### src/rtl/acc_int_add_pkg.sv
// Shared constants and helpers for the exact integer adder and its lookahead slices.
// Group size is fixed at 4 bits; the group count rounds the operand width up.
package acc_int_add_pkg;

  localparam int CLA_GRP = 4;

  function automatic int cla_num_groups(input int width);
    return (width + CLA_GRP - 1) / CLA_GRP;
  endfunction

endpackage

### src/rtl/acc_cla4_group.sv
// 4-bit carry-lookahead slice: internal carries from bit generate/propagate terms,
// plus group generate/propagate for the group-level carry ripple in the parent.
module acc_cla4_group
  import acc_int_add_pkg::*;
(
  input  logic [CLA_GRP-1:0] a,
  input  logic [CLA_GRP-1:0] b,
  input  logic               cin,
  output logic [CLA_GRP-1:0] s,
  output logic               g,
  output logic               p,
  output logic               cout
);

  logic [CLA_GRP-1:0] bit_g;
  logic [CLA_GRP-1:0] bit_p;
  logic [CLA_GRP-1:0] bit_c;

  assign bit_g = a & b;
  assign bit_p = a ^ b;

  // Every carry is a flat sum of products over cin, so no ripple inside the slice.
  assign bit_c[0] = cin;
  assign bit_c[1] = bit_g[0]
                  | (bit_p[0] & cin);
  assign bit_c[2] = bit_g[1]
                  | (bit_p[1] & bit_g[0])
                  | (bit_p[1] & bit_p[0] & cin);
  assign bit_c[3] = bit_g[2]
                  | (bit_p[2] & bit_g[1])
                  | (bit_p[2] & bit_p[1] & bit_g[0])
                  | (bit_p[2] & bit_p[1] & bit_p[0] & cin);

  assign g = bit_g[3]
           | (bit_p[3] & bit_g[2])
           | (bit_p[3] & bit_p[2] & bit_g[1])
           | (bit_p[3] & bit_p[2] & bit_p[1] & bit_g[0]);
  assign p = &bit_p;

  assign cout = g | (p & cin);
  assign s    = bit_p ^ bit_c;

endmodule

### src/rtl/acc_int_add.sv
// Exact W-bit adder built from 4-bit lookahead slices with a rippled group carry;
// {co, c} = a + b, optionally registered one cycle behind the operands.
module acc_int_add
  import acc_int_add_pkg::*;
#(
  parameter int DATA_PATH_BITWIDTH = 32,
  parameter int OUT_REG            = 0
) (
  input  logic                          clk,
  input  logic                          rst,
  input  logic [DATA_PATH_BITWIDTH-1:0] a,
  input  logic [DATA_PATH_BITWIDTH-1:0] b,
  output logic [DATA_PATH_BITWIDTH-1:0] c,
  output logic                          co
);

  localparam int W  = DATA_PATH_BITWIDTH;
  localparam int NG = cla_num_groups(W);
  localparam int PW = NG * CLA_GRP;

  logic [PW-1:0] a_pad;
  logic [PW-1:0] b_pad;
  logic [PW-1:0] sum_pad;
  logic [NG-1:0] grp_g;
  logic [NG-1:0] grp_p;
  logic [NG-1:0] grp_cout;
  logic [NG:0]   grp_c;
  logic [PW:0]   sum_ext;
  logic [W-1:0]  c_p0;
  logic          co_p0;

  // Zero padding in the top group has p=g=0, so its lowest padded sum bit is exactly the carry into bit W.
  assign a_pad = PW'(a);
  assign b_pad = PW'(b);

  assign grp_c[0] = 1'b0;

  for (genvar i = 0; i < NG; i++) begin : g_grp
    acc_cla4_group u_grp (
      .a    (a_pad[i*CLA_GRP +: CLA_GRP]),
      .b    (b_pad[i*CLA_GRP +: CLA_GRP]),
      .cin  (grp_c[i]),
      .s    (sum_pad[i*CLA_GRP +: CLA_GRP]),
      .g    (grp_g[i]),
      .p    (grp_p[i]),
      .cout (grp_cout[i])
    );
    assign grp_c[i+1] = grp_g[i] | (grp_p[i] & grp_c[i]);
  end

  assign sum_ext = {grp_c[NG], sum_pad};
  assign c_p0    = sum_ext[W-1:0];
  assign co_p0   = sum_ext[W];

  // ---- stage p0 -> p1: optional output register ----
  if (OUT_REG != 0) begin : g_reg
    logic [W-1:0] c_p1;
    logic         co_p1;

    always_ff @(posedge clk or negedge rst) begin
      if (!rst) begin
        c_p1  <= '0;
        co_p1 <= 1'b0;
      end else begin
        c_p1  <= c_p0;
        co_p1 <= co_p0;
      end
    end

    assign c  = c_p1;
    assign co = co_p1;
  end else begin : g_comb
    assign c  = c_p0;
    assign co = co_p0;
  end

  // Slice carry-outs duplicate the group ripple; padding sum bits and, in the
  // combinational build, clk/rst have no reader.
  logic unused_ok;
  assign unused_ok = &{1'b0, clk, rst, grp_cout, sum_ext};

endmodule

### config.mk
export PLATFORM = asap7
export DESIGN_NAME = acc_int_add
export DESIGN_NICKNAME = d
export VERILOG_FILES = /design/src/rtl/acc_int_add_pkg.sv /design/src/rtl/acc_cla4_group.sv /design/src/rtl/acc_int_add.sv
export SDC_FILE = /design/constraint.sdc
export NUM_CORES = 1
export LEC_CHECK = 0
export BUFFER_PORTS_ARGS = -buffer_cell BUFx2_ASAP7_75t_R
export CAP_MARGIN = 30
export CORE_MARGIN = 3
export CORE_UTILIZATION = 30
export CORNER = TC
export DETAILED_ROUTE_END_ITERATION = 10
export GPL_TIMING_DRIVEN = 0
export PLACE_DENSITY = 0.69
export SLEW_MARGIN = 15
export SYNTH_ARGS = -nofsm -noshare
export SYNTH_HDL_FRONTEND = slang
export SYNTH_SLANG_ARGS = --single-unit
### constraint.sdc
# times in ps, capacitances in fF
create_clock -name vclk -period 430
set_clock_uncertainty 10 [all_clocks]
set_input_delay 64.5 -clock vclk [all_inputs]
set_output_delay 64.5 -clock vclk [all_outputs]
set_load 1 [all_outputs]
==> results_dict.tcl <==
set metrics [dict create \
    grt_pass1_wl_mm 1.05 \
    crit_start "a[0]" \
    fillCellCount 395 \
    nClkBuffers 0 \
    p_per_area_nw_per_um2 3990 \
    yosysWarnings 1 \
    dr_wl_m3_um 241 \
    rsz0062_at_grt "true" \
    m4_length_um 169 \
    hold_path_depth 3 \
    peakVddDrop_mv 0.610 \
    cp.required_ps 356 \
    worst_slack_ps -52.8 \
    end_kind "output port" \
    status "finished with violations" \
    fin_cells 348 \
    hold_start "a[0]" \
    drive_gt1_frac 0.809 \
    critPathMaxFanout 3 \
    core-area_um2 69.1 \
    finalPower_w 0.000128 \
    period_share 1.12 \
    syn_to_final_growth_pct 45.5 \
    synth_fp_nets 260 \
    fp.dieW_um 14.6 \
    grtUsageTotal 0.0378 \
    fp.dieH_um 14.6 \
    synth_area_um2 22.0 \
    mostFrequentLayoutCells "76 x BUFx2, 36 x XOR2x2, 26 x BUFx3" \
    initial_core_util 0.318 \
    maxCapViolations 0 \
    layout_min_cycle_time_ps 483 \
    utilization 0.463 \
    fmax_mhz 2070 \
    report.final.slew_viol_count 0 \
    dp_cells 341 \
    die_area_um2 212 \
    drt_iter0_drc 33 \
    io_pins 99 \
    arrival_ps 408 \
    violations "negative setup slack" \
    synthDistinctLibCells 22 \
    dr_total_vias 1974 \
    grt_max_degree 9 \
    post_drt_wl_per_cell_um 1.98 \
    hpwl_um 652 \
    port_buffers 96 \
    nets 365 \
    globalplace.congestion 0.507 \
    drcViolationCount 0 \
    final.setup.tns_ps -602 \
    detail-route-antenna-nets 0 \
    hold_path.class "input port to output port" \
    path_class "input port to output port" \
    synth.avg_cell_area_um2 0.119 \
    placementRows 30 \
    min_to "c[0]" \
    hold_viol 0 \
    syn_inst 185 \
    grt_pass1_vias 2070 \
    register_area_um2 0 \
    critPathLaunchType "input port" \
    layout_commonest_cell "BUFx2" \
    setup_viol 18 \
    max_slew_margin 0.846 \
    numSequentialCells 0 \
    diodes 0 \
    wirelength_um 688 \
    via_per_inst 5.67 \
    wl_m2_um 192 \
    grt-ovfl-total 0 \
    power_leakage_nw 25.5 \
    tightest_slew_ps 49.3 \
    first_pass_iters 4 \
    ys_seq_area_frac 0 \
    hold_ws_ps 170 \
]
cells by family after synthesis:
family,synth area share
simple gates,0.209
fa+ha+maj,0.233
buf+inv,0.0431
compound gates,0.149
xor+xnor,0.366
what timing repair did:
item                       CTS  global route
hold buffers                 0             0
setup buffers                7             2
hold endpoints to repair     0             0
resized for setup           23             3
setup endpoints to repair   22            20
pin swaps                   26            10
how the worst max path moves through the flow:
stage,end,slack [ps],cells past startpoint
after global placement,c[19],-82,14
after CTS,c[15],-58,14
final,c[19],-53,14
after detailed placement,c[19],-85,14
after global routing,c[19],-68,14
after floorplan,c[19],-29,12
layer usage:
metal	up-vias	part of all wire	global-route usage
M7	-	0	0
M6	0	0	0
M5	0	0.12	0.0253
M4	44	0.25	0.0480
M3	119	0.35	0.0598
M2	1000	0.28	0.0580
M1	811	-	-
cells in the mapped netlist (all sizes together) (4+ instances only):
master / n / share of area
OA211: 6 / 0.032
AND3: 5 / 0.020
XNOR2: 14 / 0.10
XOR2: 36 / 0.26
MAJ: 25 / 0.15
AO21: 8 / 0.032
OR2: 15 / 0.060
INV: 20 / 0.040
AND2: 22 / 0.088
OA21: 7 / 0.033
AND4: 4 / 0.019
FA: 9 / 0.084
per-stage QoR:
stage | instance area, um2 | setup slack, ps
detailed placement | 30.8 | -84.9
floorplan | 22.1 | -29.4
global placement | 30.8 | -81.8
finish | 32.0 | -52.8
CTS | 31.9 | -57.5
global route | 32.0 | -67.9
critical path, stage by stage:
cell and delay [ps]:
BUFx12f 13, AND2x4 18, FAx1 25, INVx1 13, MAJx2 28, OA211x2 33
OA211x2 35, AO21x2 32, FAx1 29, INVx1 13, MAJx2 27, MAJx2 26
XOR2x2 32, BUFx3 17
layout make-up:
cell class | instances | area (um2) | share of cell area
plain buffers | 1 | 0.0729 | 0.00228
inverters | 20 | 0.904 | 0.0283
multi-input cells | 164 | 21.1 | 0.660
well taps | 60 | 1.75 | 0.0547
repair buffers | 103 | 8.15 | 0.255
report_power, final:
| group | total, W | internal (W) | switching, W |
|---|---|---|---|
| logic | 0.000128 | 0.0000791 | 0.0000485 |
| clock network | 0 | 0 | 0 |
| registers | 0 | 0 | 0 |
(Power assumes the default switching activity.)
